--- config.mk ---
export PLATFORM = asap7
export DESIGN_NAME = onehot_drain_encoder_flat
export DESIGN_NICKNAME = d
export VERILOG_FILES = /design/src/rtl/onehot_drain_encoder_if.sv /design/src/rtl/onehot_drain_encoder.sv /design/src/flat_wrapper.sv
export SDC_FILE = /design/constraint.sdc
export NUM_CORES = 1
export LEC_CHECK = 0
export BUFFER_PORTS_ARGS = -buffer_cell BUFx2_ASAP7_75t_R
export CORE_MARGIN = 1
export CORE_UTILIZATION = 35
export CORNER = TC
export CTS_CLUSTER_DIAMETER = 50
export DETAILED_ROUTE_END_ITERATION = 6
export GPL_ROUTABILITY_DRIVEN = 0
export HOLD_SLACK_MARGIN = 2.0
export PLACE_DENSITY_LB_ADDON = 0.3
export SYNTH_ARGS = -nofsm -noshare
export SYNTH_HDL_FRONTEND = slang
export SYNTH_SLANG_ARGS = --single-unit
--- constraint.sdc ---
# times in ps, capacitances in fF
create_clock -name clk -period 890 [get_ports clk]
set_input_delay 133.5 -clock clk [delete_from_list [all_inputs] [get_ports clk]]
set_output_delay 133.5 -clock clk [all_outputs]
set_load 0.5 [all_outputs]
--- src/rtl/onehot_drain_encoder_if.sv ---
// Load/drain handshake bundle for onehot_drain_encoder.
// The remaining-count signal exists only when ONEHOT_DRAIN_ENCODER_COUNT_EN is defined.
interface onehot_drain_encoder_if #(
    parameter int WIDTH = 128,
    parameter int IDX_W = 7
);
    logic             load_valid;
    logic             load_ready;
    logic [WIDTH-1:0] load_vec;
    logic             idx_valid;
    logic             idx_ready;
    logic [IDX_W-1:0] idx;
    logic             idx_last;
    logic             busy;
`ifdef ONEHOT_DRAIN_ENCODER_COUNT_EN
    logic [IDX_W:0]   remaining;
`endif

    // master = vector producer / index consumer side; slave = the encoder
    modport master (
        output load_valid, load_vec, idx_ready,
        input  load_ready, idx_valid, idx, idx_last, busy
`ifdef ONEHOT_DRAIN_ENCODER_COUNT_EN
        , input remaining
`endif
    );

    modport slave (
        input  load_valid, load_vec, idx_ready,
        output load_ready, idx_valid, idx, idx_last, busy
`ifdef ONEHOT_DRAIN_ENCODER_COUNT_EN
        , output remaining
`endif
    );
endinterface

--- src/rtl/onehot_drain_encoder.sv ---
// Turns a WIDTH-bit mask into a stream of set-bit indices, lowest first, one per handshake.
// Optional ONEHOT_DRAIN_ENCODER_COUNT_EN adds a remaining-index counter.
module onehot_drain_encoder #(
    parameter int WIDTH = 128,
    parameter int IDX_W = 7
) (
    input  logic                   clk,
    input  logic                   rst,
    onehot_drain_encoder_if.slave  bus
);
    typedef enum logic {IDLE, DRAIN} state_t;

    state_t           state, state_nxt;
    logic [WIDTH-1:0] pending;
    logic [WIDTH-1:0] enc_in;
    logic [WIDTH-1:0] enc_rest;
    logic [IDX_W-1:0] enc_idx;
    logic [IDX_W-1:0] idx_q;
    logic             idx_valid_q;
    logic             idx_last_q;
    logic             load_acc;
    logic             load_nz;
    logic             hs;

    assign load_acc = bus.load_valid & bus.load_ready;
    assign load_nz  = |bus.load_vec;
    assign hs       = idx_valid_q & bus.idx_ready;

    // Single shared encoder: fed by the incoming vector in IDLE, by the leftover mask in DRAIN.
    assign enc_in = (state == IDLE) ? bus.load_vec : pending;

    always_comb begin
        enc_idx = '0;
        for (int i = WIDTH - 1; i >= 0; i--)
            if (enc_in[i]) enc_idx = IDX_W'(i);
    end

    // x & (x-1) drops the lowest set bit
    assign enc_rest = enc_in & (enc_in - WIDTH'(1));

    always_ff @(posedge clk or posedge rst) begin
        if (rst) state <= IDLE;
        else     state <= state_nxt;
    end

    always_comb begin
        state_nxt = state;
        case (state)
            IDLE:    if (load_acc && load_nz) state_nxt = DRAIN;
            DRAIN:   if (hs && pending == '0) state_nxt = IDLE;
            default: state_nxt = IDLE;
        endcase
    end

    always_comb begin
        bus.load_ready = (state == IDLE);
        bus.busy       = (state == DRAIN);
    end

    always_ff @(posedge clk or posedge rst) begin
        if (rst) begin
            pending     <= '0;
            idx_q       <= '0;
            idx_last_q  <= 1'b0;
            idx_valid_q <= 1'b0;
        end else if (state == IDLE) begin
            if (load_acc && load_nz) begin
                idx_q       <= enc_idx;
                pending     <= enc_rest;
                idx_last_q  <= (enc_rest == '0);
                idx_valid_q <= 1'b1;
            end
        end else if (hs) begin
            if (pending != '0) begin
                idx_q      <= enc_idx;
                pending    <= enc_rest;
                idx_last_q <= (enc_rest == '0);
            end else begin
                // idx keeps its final value after the drain completes
                idx_valid_q <= 1'b0;
                idx_last_q  <= 1'b0;
            end
        end
    end

    assign bus.idx       = idx_q;
    assign bus.idx_valid = idx_valid_q;
    assign bus.idx_last  = idx_last_q;

`ifdef ONEHOT_DRAIN_ENCODER_COUNT_EN
    logic [IDX_W:0] popcnt;
    logic [IDX_W:0] remaining_q;

    always_comb begin
        popcnt = '0;
        for (int i = 0; i < WIDTH; i++)
            popcnt = popcnt + (IDX_W + 1)'(bus.load_vec[i]);
    end

    // Reaches zero on the final handshake, so IDLE always reads 0.
    always_ff @(posedge clk or posedge rst) begin
        if (rst)                                  remaining_q <= '0;
        else if (state == IDLE && load_acc && load_nz) remaining_q <= popcnt;
        else if (state == DRAIN && hs)            remaining_q <= remaining_q - 1'b1;
    end

    assign bus.remaining = remaining_q;
`endif
endmodule

--- src/flat_wrapper.sv ---
// flat-port wrapper written by rule: the top's interface ports become plain ports
module onehot_drain_encoder_flat 
#(
    parameter int WIDTH = 128,
    parameter int IDX_W = 7
)
  (clk, rst, bus_load_valid, bus_load_vec, bus_idx_ready, bus_load_ready, bus_idx_valid, bus_idx, bus_idx_last, bus_busy);
  onehot_drain_encoder_if #(.WIDTH(WIDTH), .IDX_W(IDX_W)) bus_i ();
  input  logic clk;
  input  logic rst;
  input wire logic [$bits(bus_i.load_valid)-1:0] bus_load_valid;
  input wire logic [$bits(bus_i.load_vec)-1:0] bus_load_vec;
  input wire logic [$bits(bus_i.idx_ready)-1:0] bus_idx_ready;
  output wire logic [$bits(bus_i.load_ready)-1:0] bus_load_ready;
  output wire logic [$bits(bus_i.idx_valid)-1:0] bus_idx_valid;
  output wire logic [$bits(bus_i.idx)-1:0] bus_idx;
  output wire logic [$bits(bus_i.idx_last)-1:0] bus_idx_last;
  output wire logic [$bits(bus_i.busy)-1:0] bus_busy;
  assign bus_i.load_valid = bus_load_valid;
  assign bus_i.load_vec = bus_load_vec;
  assign bus_i.idx_ready = bus_idx_ready;
  assign bus_load_ready = bus_i.load_ready;
  assign bus_idx_valid = bus_i.idx_valid;
  assign bus_idx = bus_i.idx;
  assign bus_idx_last = bus_i.idx_last;
  assign bus_busy = bus_i.busy;
  onehot_drain_encoder #(.WIDTH(WIDTH), .IDX_W(IDX_W)) u_core (.clk(clk), .rst(rst), .bus(bus_i));
endmodule
==> results of run 1 <==
-- flip-flops by register name (all words and copies together), names as in the netlist --
name / flops
u_core.bus.busy: 1
u_core.pending: 127
u_core.bus.idx: 7
u_core.bus.idx_valid: 1
u_core.bus.idx_last: 1
-- cell families (layout without fill, tap and decap cells) --
group | Yosys count | count (layout) | share of synthesized area
flops | 137 | 137 | 0.304
simple gates | 596 | 596 | 0.321
compound gates | 494 | 494 | 0.305
other cells | 1 | 137 | 0.000256
buf+inv | 181 | 364 | 0.0613
fa+ha+maj | 11 | 11 | 0.00844
-- cell usage after synthesis --
cell type,n
OA211x2,46
OR4x1,29
BUFx6f,4
OA21x2,138
AO22x1,2
AND2x2,120
INVx2,1
AOI21x1,66
OR2x2,7
AO21x1,142
AO21x2,1
BUFx2,47
AND3x1,98
OA222x2,1
AOI22x1,3
OA22x2,4
AOI211x1,5
NAND3x1,3
BUFx12f,1
OAI21x1,78
DFFASRHQNx1,137
OAI22x1,2
NAND2x1,157
BUFx4f,1
AO221x1,3
OR3x1,48
AND4x1,36
NOR2x1,43
OR5x1,17
MAJx2,11
AND5x1,34
INVx1,116
NOR3x1,2
AO32x1,3
AND3x2,2
BUFx3,11
TIEHIx1,1
-- metal layers --
layer,global-route usage,part of all wire
M2,0.254,0.37
M3,0.218,0.49
M4,0.0281,0.11
M5,0.0213,0.024
M6,0,0.00057
M7,0,0
-- layout make-up --
| cell class | instances | area (sq um) |
|---|---|---|
| Multi-Input combinational cell | 1101 | 109 |
| Clock inverter | 15 | 3.12 |
| Clock buffer | 17 | 5.31 |
| Tie cell | 137 | 5.99 |
| Inverter | 117 | 5.21 |
| Fill cell | 2488 | 279 |
| Timing Repair Buffer | 215 | 18.2 |
| Tap cell | 162 | 4.72 |
| Sequential cell | 137 | 51.9 |
-- cells in the final DEF, fill, tap and decap left out, types with 3 or more instances in the layout --
cell type     netlist  layout
AND2x2            120     119
AND3x1             98      93
AND3x2              2       7
AND4x1             36      36
AND5x1             34      34
AO21x1            142     142
AO221x1             3       3
AO32x1              3       3
AOI211x1            5       5
AOI21x1            66      66
AOI22x1             3       3
BUFx16f             0      16
BUFx2              47     142
BUFx3              11      61
BUFx6f              4       8
CKINVDCx6p67        0       4
DFFASRHQNx1       137     137
INVx1             116     114
INVx6               0       5
MAJx2              11      11
NAND2x1           157     155
NAND3x1             3       3
NOR2x1             43      43
OA211x2            46      46
OA21x2            138     138
OA22x2              4       4
OAI21x1            78      78
OR2x2               7       7
OR3x1              48      48
OR4x1              29      29
OR5x1              17      17
TIEHIx1             1     137
-- power by group --
| group | internal, uW | switching (uW) | leakage [uW] | total [uW] |
|---|---|---|---|---|
| combinational | 87.6 | 102 | 0.149 | 190 |
| sequential | 164 | 21.7 | 0.0235 | 186 |
| clock | 140 | 110 | 0.0108 | 250 |
| total | 392 | 234 | 0.183 | 626 |
-- stage by stage --
| step | utilization | total power (uW) | cells | TNS (ps) |
|---|---|---|---|---|
| after global routing | 0.422 | 643 | 1901 | -94.6 |
| after floorplan | - | 331 | 1556 | -30.0 |
| after detailed placement | 0.401 | 376 | 1864 | -122 |
| after global placement | 0.401 | 375 | 1864 | -125 |
| final | 0.422 | 626 | 1901 | -69.4 |
| after CTS | 0.420 | 624 | 1899 | -56.3 |
-- what timing repair did --
item                       in CTS  in global routing
resized for setup               2                  5
setup endpoints to repair       2                  3
pin swaps                       1                  0
hold endpoints to repair        0                  0
setup buffers                   3                  0
-- worst min-delay path by stage --
stage,startpoint,end,cells after the start
2_1_floorplan,u_core.bus.idx[0],u_core.bus.idx[0],1
3_3_place_gp,u_core.pending[70],u_core.pending[70],1
3_5_place_dp,u_core.pending[109],u_core.pending[109],1
4_1_cts,u_core.pending[109],u_core.pending[109],1
5_1_grt,u_core.pending[109],u_core.pending[109],1
6_report,u_core.pending[109],u_core.pending[109],1
==> results.py, run 1 <==
metrics = {
    "clocking": {
        "cts_sinks": 137,
        "clk_path_buf_depth": 2,
        "root_buffer": "BUFx8",
        "ctsHoldBuffers": 0,
        "cts_made_buffers": 17,
        "clkLatencyLatePin_ps": 85,
        "cts-htree-levels": 4,
        "cts_tree": "built",
        "clk_pin_slew_worst_paths_ps": 14,
    },
    "placed_design": {
        "preCtsSetupSlack_ps": -81.1,
        "io_buffers": 142,
        "dpl.hpwl_mm": 4.12,
        "place_area_sq_um": 193,
    },
    "route": {
        "drtAntennaViolNets": 0,
        "wl_m3_mm": 2.58,
        "routed_wl_mm": 5.24,
        "route.m4.wl_microns": 574,
        "vias": 15400,
        "drc": 0,
        "drt_iter0_markers": 331,
        "wl_per_cell_microns": 2.76,
        "m2_length_mm": 1.95,
        "viasPerCell": 8.09,
        "drt-pass1-iter-count": 4,
    },
    "timing": {
        "final-setup-viol-count": 2,
        "report.final.slew_viol_count": 0,
        "slew_headroom": 0.168,
        "tightest_slew_ps": 266,
        "fin_skew_ps": 11.0,
        "fin_hold_ws_ps": 58.3,
        "finalWorstSetupSlack_ps": -43.8,
        "period_needed_ps": 934,
        "finalCritPeriodShare": 1.05,
        "hold_viol_final": 0,
        "max_freq_mhz": 1070,
        "rsz0062_at_grt": "true",
    },
    "floorplanning": {
        "die_area_sq_um": 581,
        "initial_core_util": 0.355,
        "dieWidth_microns": 24.1,
        "ioPinCount": 143,
        "placement_rows": 81,
        "coreArea_sq_um": 482,
        "die_y_microns": 24.1,
    },
    "synth": {
        "yosys_warnings": 1,
        "seq_area_frac_synth": 0.304,
        "synth.avg_cell_area_sq_um": 0.120,
        "synth_top_cell_area_share": 0.304,
        "synth_area_leaders": "DFFASRHQNx1, OA21x2, NAND2x1",
        "syn_area_sq_um": 171,
        "synth.distinct_cells": 37,
        "synth-seq-cells": 137,
        "synthCells": 1420,
        "synth_area_leader_cell": "DFFASRHQNx1",
    },
    "worst_setup_path": {
        "crit_required_ps": 945,
        "cpLargestDelayFamily": "simple AND/OR/NAND/NOR gates",
        "timing.rr.start": "u_core.bus.busy",
        "crit_fanout": 12,
        "r2r_setup_slack_ps": -44,
        "arrival_ps": 989,
        "crit_start": "u_core.bus.busy",
        "critPathMaxStageDelay_ps": 65,
        "critical_path.endpoint": "u_core.bus.idx[0]",
        "worst_path_max_delay_cell": "DFFASRHQNx1",
        "crit_buf_inv": 2,
        "r2r-end": "u_core.bus.idx[0]",
        "critPathCaptureType": "flop",
        "startpoint_type": "flop",
        "cp_num_cells": 30,
        "path_class": "flop to flop",
        "ff2ff_path_depth": 30,
    },
    "final_layout": {
        "n_antenna_cell": 0,
        "finish.instance_area_sq_um": 203,
        "nNetsFinal": 1858,
        "synthToLayoutAreaGrowth_pct": 18.9,
        "drive_gt1_frac": 0.338,
    },
    "grt": {
        "grt_overflow": 0,
        "grt_pass1_wl_mm": 7.75,
        "grt_max_degree": 113,
        "grt_pass1_vias": 13500,
        "grt_usage": 0.107,
    },
    "run_status": {
        "violations": "negative setup slack",
        "status": "complete, but fails checks",
    },
    "power": {
        "ir_worst_vdd_mv": 2.07,
        "p_leak_uw": 0.183,
        "cellPowerDensity_mw_per_mm2": 3080,
    },
    "run": {
        "maxCapViolations": 0,
    },
    "worst_hold_path": {
        "hold_class": "flop to flop",
    },
}
No activity file was read; power rests on OpenSTA's default activity.
==> run 2, diff against run 1 <==
==> constraint.sdc (replaced) <==
# times in ps, capacitances in fF
create_clock -name clk -period 1010 [get_ports clk]
set_input_delay 151.5 -clock clk [delete_from_list [all_inputs] [get_ports clk]]
set_output_delay 151.5 -clock clk [all_outputs]
set_load 0.5 [all_outputs]
==> results.py, run 2 (synthesis results as in run 1) <==
metrics = {
    "route": {
        "drt-pass1-iter-count": 4,
        "viasPerCell": 8.22,
        "drtAntennaViolNets": 0,
        "drc": 0,
        "wl_per_cell_microns": 2.82,
        "routed_wl_mm": 5.21,
        "vias": 15200,
        "drt_iter0_markers": 378,
    },
    "worst_setup_path": {
        "path_class": "flop to flop",
        "startpoint_type": "flop",
        "worst_path_max_delay_cell": "DFFASRHQNx1",
        "cp_num_cells": 30,
        "crit_required_ps": 1061,
        "cpLargestDelayFamily": "simple AND/OR/NAND/NOR gates",
        "critPathMaxStageDelay_ps": 87,
        "critPathCaptureType": "flop",
        "crit_buf_inv": 1,
        "crit_fanout": 11,
        "ff2ff_path_depth": 30,
        "arrival_ps": 1042,
    },
    "run": {
        "maxCapViolations": 0,
    },
    "final_layout": {
        "drive_gt1_frac": 0.313,
        "nNetsFinal": 1805,
        "largest_register_ff_count": 127,
        "utilization": 0.408,
        "layout_commonest_cell": "NAND2x1",
        "n_antenna_cell": 0,
        "synthToLayoutAreaGrowth_pct": 14.8,
        "largest-register": "u_core.pending",
        "layout_common_cells": "NAND2x1, AO21x1, BUFx2, OA21x2",
    },
    "timing": {
        "tns_ps": 0,
        "final-setup-viol-count": 0,
        "fin_skew_ps": 17.6,
        "slew_headroom": 0.185,
        "hold_viol_final": 0,
        "report.final.slew_viol_count": 0,
        "period_needed_ps": 991,
        "finalCritPeriodShare": 0.981,
        "max_freq_mhz": 1010,
        "rsz0062_at_grt": "false",
        "tightest_slew_ps": 261,
    },
    "clocking": {
        "root_buffer": "BUFx8",
        "cts_sinks": 137,
        "cts_tree": "built",
        "ctsHoldBuffers": 0,
        "cts_resized": 0,
        "cts_made_buffers": 17,
        "clk_pin_slew_worst_paths_ps": 14,
        "cts-htree-levels": 4,
        "clkLatencyLatePin_ps": 89,
        "postCtsSetupRepairBufs": 0,
        "clk_path_buf_depth": 2,
    },
    "power": {
        "p_int_uw": 340,
        "ir_worst_vdd_mv": 1.83,
        "clockPowerShare": 0.395,
        "p_sw_uw": 196,
        "cellPowerDensity_mw_per_mm2": 2730,
        "sw_frac_of_total": 0.365,
        "pwr-share-comb": 0.299,
        "p_leak_uw": 0.171,
        "seqPwrFrac": 0.306,
    },
    "worst_hold_path": {
        "hold_depth": 1,
        "hold_class": "flop to flop",
    },
    "grt": {
        "grt_overflow": 0,
        "grt_pass1_wl_mm": 7.64,
        "grt_usage": 0.105,
        "grt_pass1_vias": 13000,
        "grt_max_degree": 117,
    },
    "floorplanning": {
        "die_area_sq_um": 581,
        "die_y_microns": 24.1,
        "dieWidth_microns": 24.1,
        "ioPinCount": 143,
        "placement_rows": 81,
        "coreArea_sq_um": 482,
        "initial_core_util": 0.355,
    },
    "placed_design": {
        "dpl.hpwl_mm": 4.08,
        "io_buffers": 142,
    },
    "run_status": {
        "status": "finished clean",
    },
}
==> run 2: final cells by class <==
cell class              count  area (sq um)
well taps                 162          4.72
clock buffers              18          5.48
multi-input cells        1101           109
inverters                 117          5.21
clock inverters            14          2.01
tie cells                 137          5.99
repair buffers            162          12.5
fillers                  2475           285
flip-flops and latches    137          51.9
==> run 2: per-stage QoR <==
step | instance area, sq um | worst slack (ps) | hold WS, ps | instances | total power (uW)
floorplan | 177 | 47.8 | 55.1 | 1556 | 291
global placement | 189 | -4.28 | 58.3 | 1816 | 324
detailed placement | 189 | -4.33 | 58.9 | 1816 | 325
CTS | 196 | 29.1 | 58.6 | 1848 | 535
global route | 196 | 1.79 | 60.0 | 1848 | 551
finish | 196 | 19.2 | 58.4 | 1848 | 535
==> run 2: power by group through the flow <==
stage | Sequential, uW | Combinational, uW | Clock, uW
after CTS | 164 | 159 | 212
final | 164 | 160 | 211
after global routing | 165 | 168 | 219
after floorplan | 163 | 128 | 0
after global placement | 166 | 158 | 0
after detailed placement | 166 | 159 | 0
==> run 2: per-layer routing <==
layer	share of wire	global-route usage	wire length (microns)	up-vias
M7	0	0	0	-
M6	0	0	0	0
M5	0.024	0.0214	123	0
M4	0.097	0.0263	508	114
M3	0.49	0.211	2560	1011
M2	0.39	0.256	2020	8581
M1	-	-	-	5476
==> run 2: worst paths after layout <==
| check | start | endpoint | slack, ps |
|---|---|---|---|
| max | u_core.bus.busy | u_core.bus.idx[0] | 19 |
| min | u_core.pending[70] | u_core.pending[70] | 58 |
| max reg2reg | u_core.bus.busy | u_core.bus.idx[0] | 19 |
| min reg2reg | u_core.pending[70] | u_core.pending[70] | 58 |
| max in group asynchronous | rst | u_core.pending[71] | 792 |
| min in group asynchronous | rst | u_core.pending[122] | 79 |
==> run 3, diff against run 2 <==
--- a/config.mk
+++ b/config.mk
@@ -5,6 +5,7 @@
 export SDC_FILE = /design/constraint.sdc
 export NUM_CORES = 1
 export LEC_CHECK = 0
+export ABC_AREA = 1
 export BUFFER_PORTS_ARGS = -buffer_cell BUFx2_ASAP7_75t_R
 export CORE_MARGIN = 1
 export CORE_UTILIZATION = 35
==> results.py, run 3 <==
metrics = {
    "timing": {
        "fin_skew_ps": 8.48,
        "rsz0062_at_grt": "true",
        "hold_viol_final": 0,
        "tightest_slew_ps": 337,
        "final-setup-viol-count": 1,
        "fin_hold_ws_ps": 58.9,
        "max_freq_mhz": 987,
        "finalCritPeriodShare": 1.00,
        "period_needed_ps": 1013,
        "slew_headroom": -0.0547,
        "finalWorstSetupSlack_ps": -2.94,
        "report.final.slew_viol_count": 25,
    },
    "grt": {
        "top_usage_layer": "M2",
        "grt_use_m2": 0.226,
        "grt_pass1_vias": 13500,
        "grt_pass1_wl_mm": 7.32,
        "grt_use_m3": 0.204,
        "grt_overflow": 0,
        "grt_max_degree": 82,
        "grt_usage": 0.0983,
        "grt_use_m4": 0.0232,
    },
    "worst_setup_path": {
        "r2r_setup_slack_ps": -3,
        "ff2ff_path_depth": 67,
        "worst_path_max_delay_cell": "DFFASRHQNx1",
        "arrival_ps": 1071,
        "startpoint_type": "flop",
        "critPathMaxStageDelay_ps": 66,
        "crit_fanout": 6,
        "crit_required_ps": 1068,
        "path_class": "flop to flop",
        "critPathCaptureType": "flop",
        "r2r-end": "u_core.bus.idx[0]",
        "timing.rr.start": "u_core.bus.busy",
        "crit_top_cell": "OAI21x1",
    },
    "power": {
        "clockPowerShare": 0.171,
        "pwr-share-comb": 0.575,
        "p_int_uw": 699,
        "totalPowerFinal_uw": 1250,
        "p_sw_uw": 546,
        "cellPowerDensity_mw_per_mm2": 6200,
        "sw_frac_of_total": 0.438,
        "p_leak_uw": 0.147,
        "seqPwrFrac": 0.254,
        "ir_worst_vdd_mv": 1.72,
    },
    "clocking": {
        "cts-htree-levels": 4,
        "clkLatencyLatePin_ps": 82,
        "cts_sinks": 137,
        "clk_path_buf_depth": 2,
        "cts_tree": "built",
        "cts_made_buffers": 17,
        "clk_pin_slew_worst_paths_ps": 15,
        "root_buffer": "BUFx8",
    },
    "synth": {
        "synthCells": 1499,
        "synth_area_leader_cell": "DFFASRHQNx1",
        "yosys_warnings": 1,
        "syn_area_sq_um": 175,
        "async_flop_share": 1.00,
        "synth_commonest_cells": "AO21x1, NOR2x1, INVx1",
        "seq_area_frac_synth": 0.296,
        "synth.distinct_cells": 34,
        "synth.avg_cell_area_sq_um": 0.117,
        "yosys.cell_count.top_type": "AO21x1",
        "synth_area_leaders": "DFFASRHQNx1, AO21x1, NOR2x1",
        "synth_flop_cell": "DFFASRHQNx1",
        "synth_top_cell_area_share": 0.296,
        "synth-seq-cells": 137,
    },
    "floorplanning": {
        "placement_rows": 82,
        "initial_core_util": 0.354,
        "die_area_sq_um": 594,
        "coreArea_sq_um": 495,
        "ioPinCount": 143,
        "dieWidth_microns": 24.4,
        "die_y_microns": 24.4,
    },
    "final_layout": {
        "drive_gt1_frac": 0.271,
        "layout_commonest_cell": "AO21x1",
        "multiInputGateArea_sq_um": 109,
        "n_antenna_cell": 0,
        "seq_area_sq_um": 51.9,
        "largest-register": "u_core.pending",
        "final_cells": 1944,
        "nNetsFinal": 1899,
        "layout_common_cells": "AO21x1, NOR2x1, INVx1, BUFx2",
        "largest_register_ff_count": 127,
        "utilization": 0.406,
        "synthToLayoutAreaGrowth_pct": 14.5,
        "nFillCells": 2613,
    },
    "placed_design": {
        "dpl.hpwl_mm": 3.80,
        "dp_cells": 1911,
        "preCtsSetupSlack_ps": -75.4,
        "io_buffers": 142,
    },
    "route": {
        "wl_per_cell_microns": 2.50,
        "drtAntennaViolNets": 0,
        "drt-pass1-iter-count": 5,
        "drt_iter0_markers": 341,
        "viasPerCell": 7.75,
        "drc": 0,
        "vias": 15100,
        "routed_wl_mm": 4.86,
    },
    "worst_hold_path": {
        "hold_depth": 1,
        "worstHoldEndpoint": "u_core.bus.idx[4]",
        "min-delay-start": "u_core.bus.idx[4]",
        "hold_class": "flop to flop",
    },
    "run": {
        "maxCapViolations": 0,
    },
    "run_status": {
        "violations": "max-slew violations, negative setup slack",
        "status": "complete, but fails checks",
    },
}
-- run 3: cell count changes after synthesis, sizes merged, moves of 44 or more --
cell   change
NOR2     +130
OA211     -45
AO21     +130
NAND2     -52
AND3      -55
AND4      +44
-- run 3: power groups by stage --
| stage | combinational (uW) | clock [uW] | sequential [uW] |
|---|---|---|---|
| floorplan | 621 | 0 | 303 |
| global placement | 708 | 0 | 317 |
| detailed placement | 709 | 0 | 317 |
| CTS | 712 | 215 | 315 |
| global route | 749 | 221 | 321 |
| finish | 716 | 213 | 316 |
-- run 3: per-layer routing --
layer / wire, microns / vias up
M5: 146 / 0
M7: 0 / -
M1: - / 5603
M4: 413 / 127
M3: 2450 / 867
M2: 1850 / 8470
M6: 0 / 0
-- run 3: kinds of logic (layout without fill, tap and decap cells) --
| group | count (synthesis) | count (layout) | synth area share |
|---|---|---|---|
| other cells | 1 | 137 | 0.000249 |
| flops | 137 | 137 | 0.296 |
| simple gates | 612 | 612 | 0.325 |
| buf+inv | 226 | 371 | 0.0806 |
| compound gates | 523 | 523 | 0.298 |
-- run 3: stage by stage --
step | setup TNS, ps | cell area, sq um
floorplan | 0 | 181
global placement | -74.3 | 193
detailed placement | -75.4 | 193
CTS | -5.22 | 201
global route | -56.0 | 201
finish | -2.94 | 201
-- run 3: final cells by class --
cell class	count	share of cell area
sequential	137	0.259
tap	164	0.0238
inverter	159	0.0356
multi-input combinational	1135	0.544
tie	137	0.0298
clock buffer	17	0.0264
clock inverter	15	0.0123
timing repair buffer	180	0.0695
-- run 3: critical path: cells and delay by family (launching register included) --
family,cells,cell delay (ps)
AOI/OAI and AO/OA,65,870
buffers and inverters,2,49
DFF,1,66
-- run 3: how the worst max path moves through the flow --
stage	startpoint	end	slack (ps)
finish	u_core.bus.busy	u_core.bus.idx[0]	-3
global placement	bus_load_vec[126]	u_core.bus.idx[0]	-74
detailed placement	bus_load_vec[126]	u_core.bus.idx[0]	-75
CTS	u_core.bus.busy	u_core.bus.idx[0]	-5
global route	u_core.bus.busy	u_core.bus.idx[0]	-56
floorplan	bus_load_vec[126]	u_core.bus.idx[0]	4
-- run 3: what timing repair did --
action	CTS	global route
setup buffers	1	0
setup endpoints to repair	1	1
hold buffers	0	0
pin swaps	1	1
resized for setup	1	0
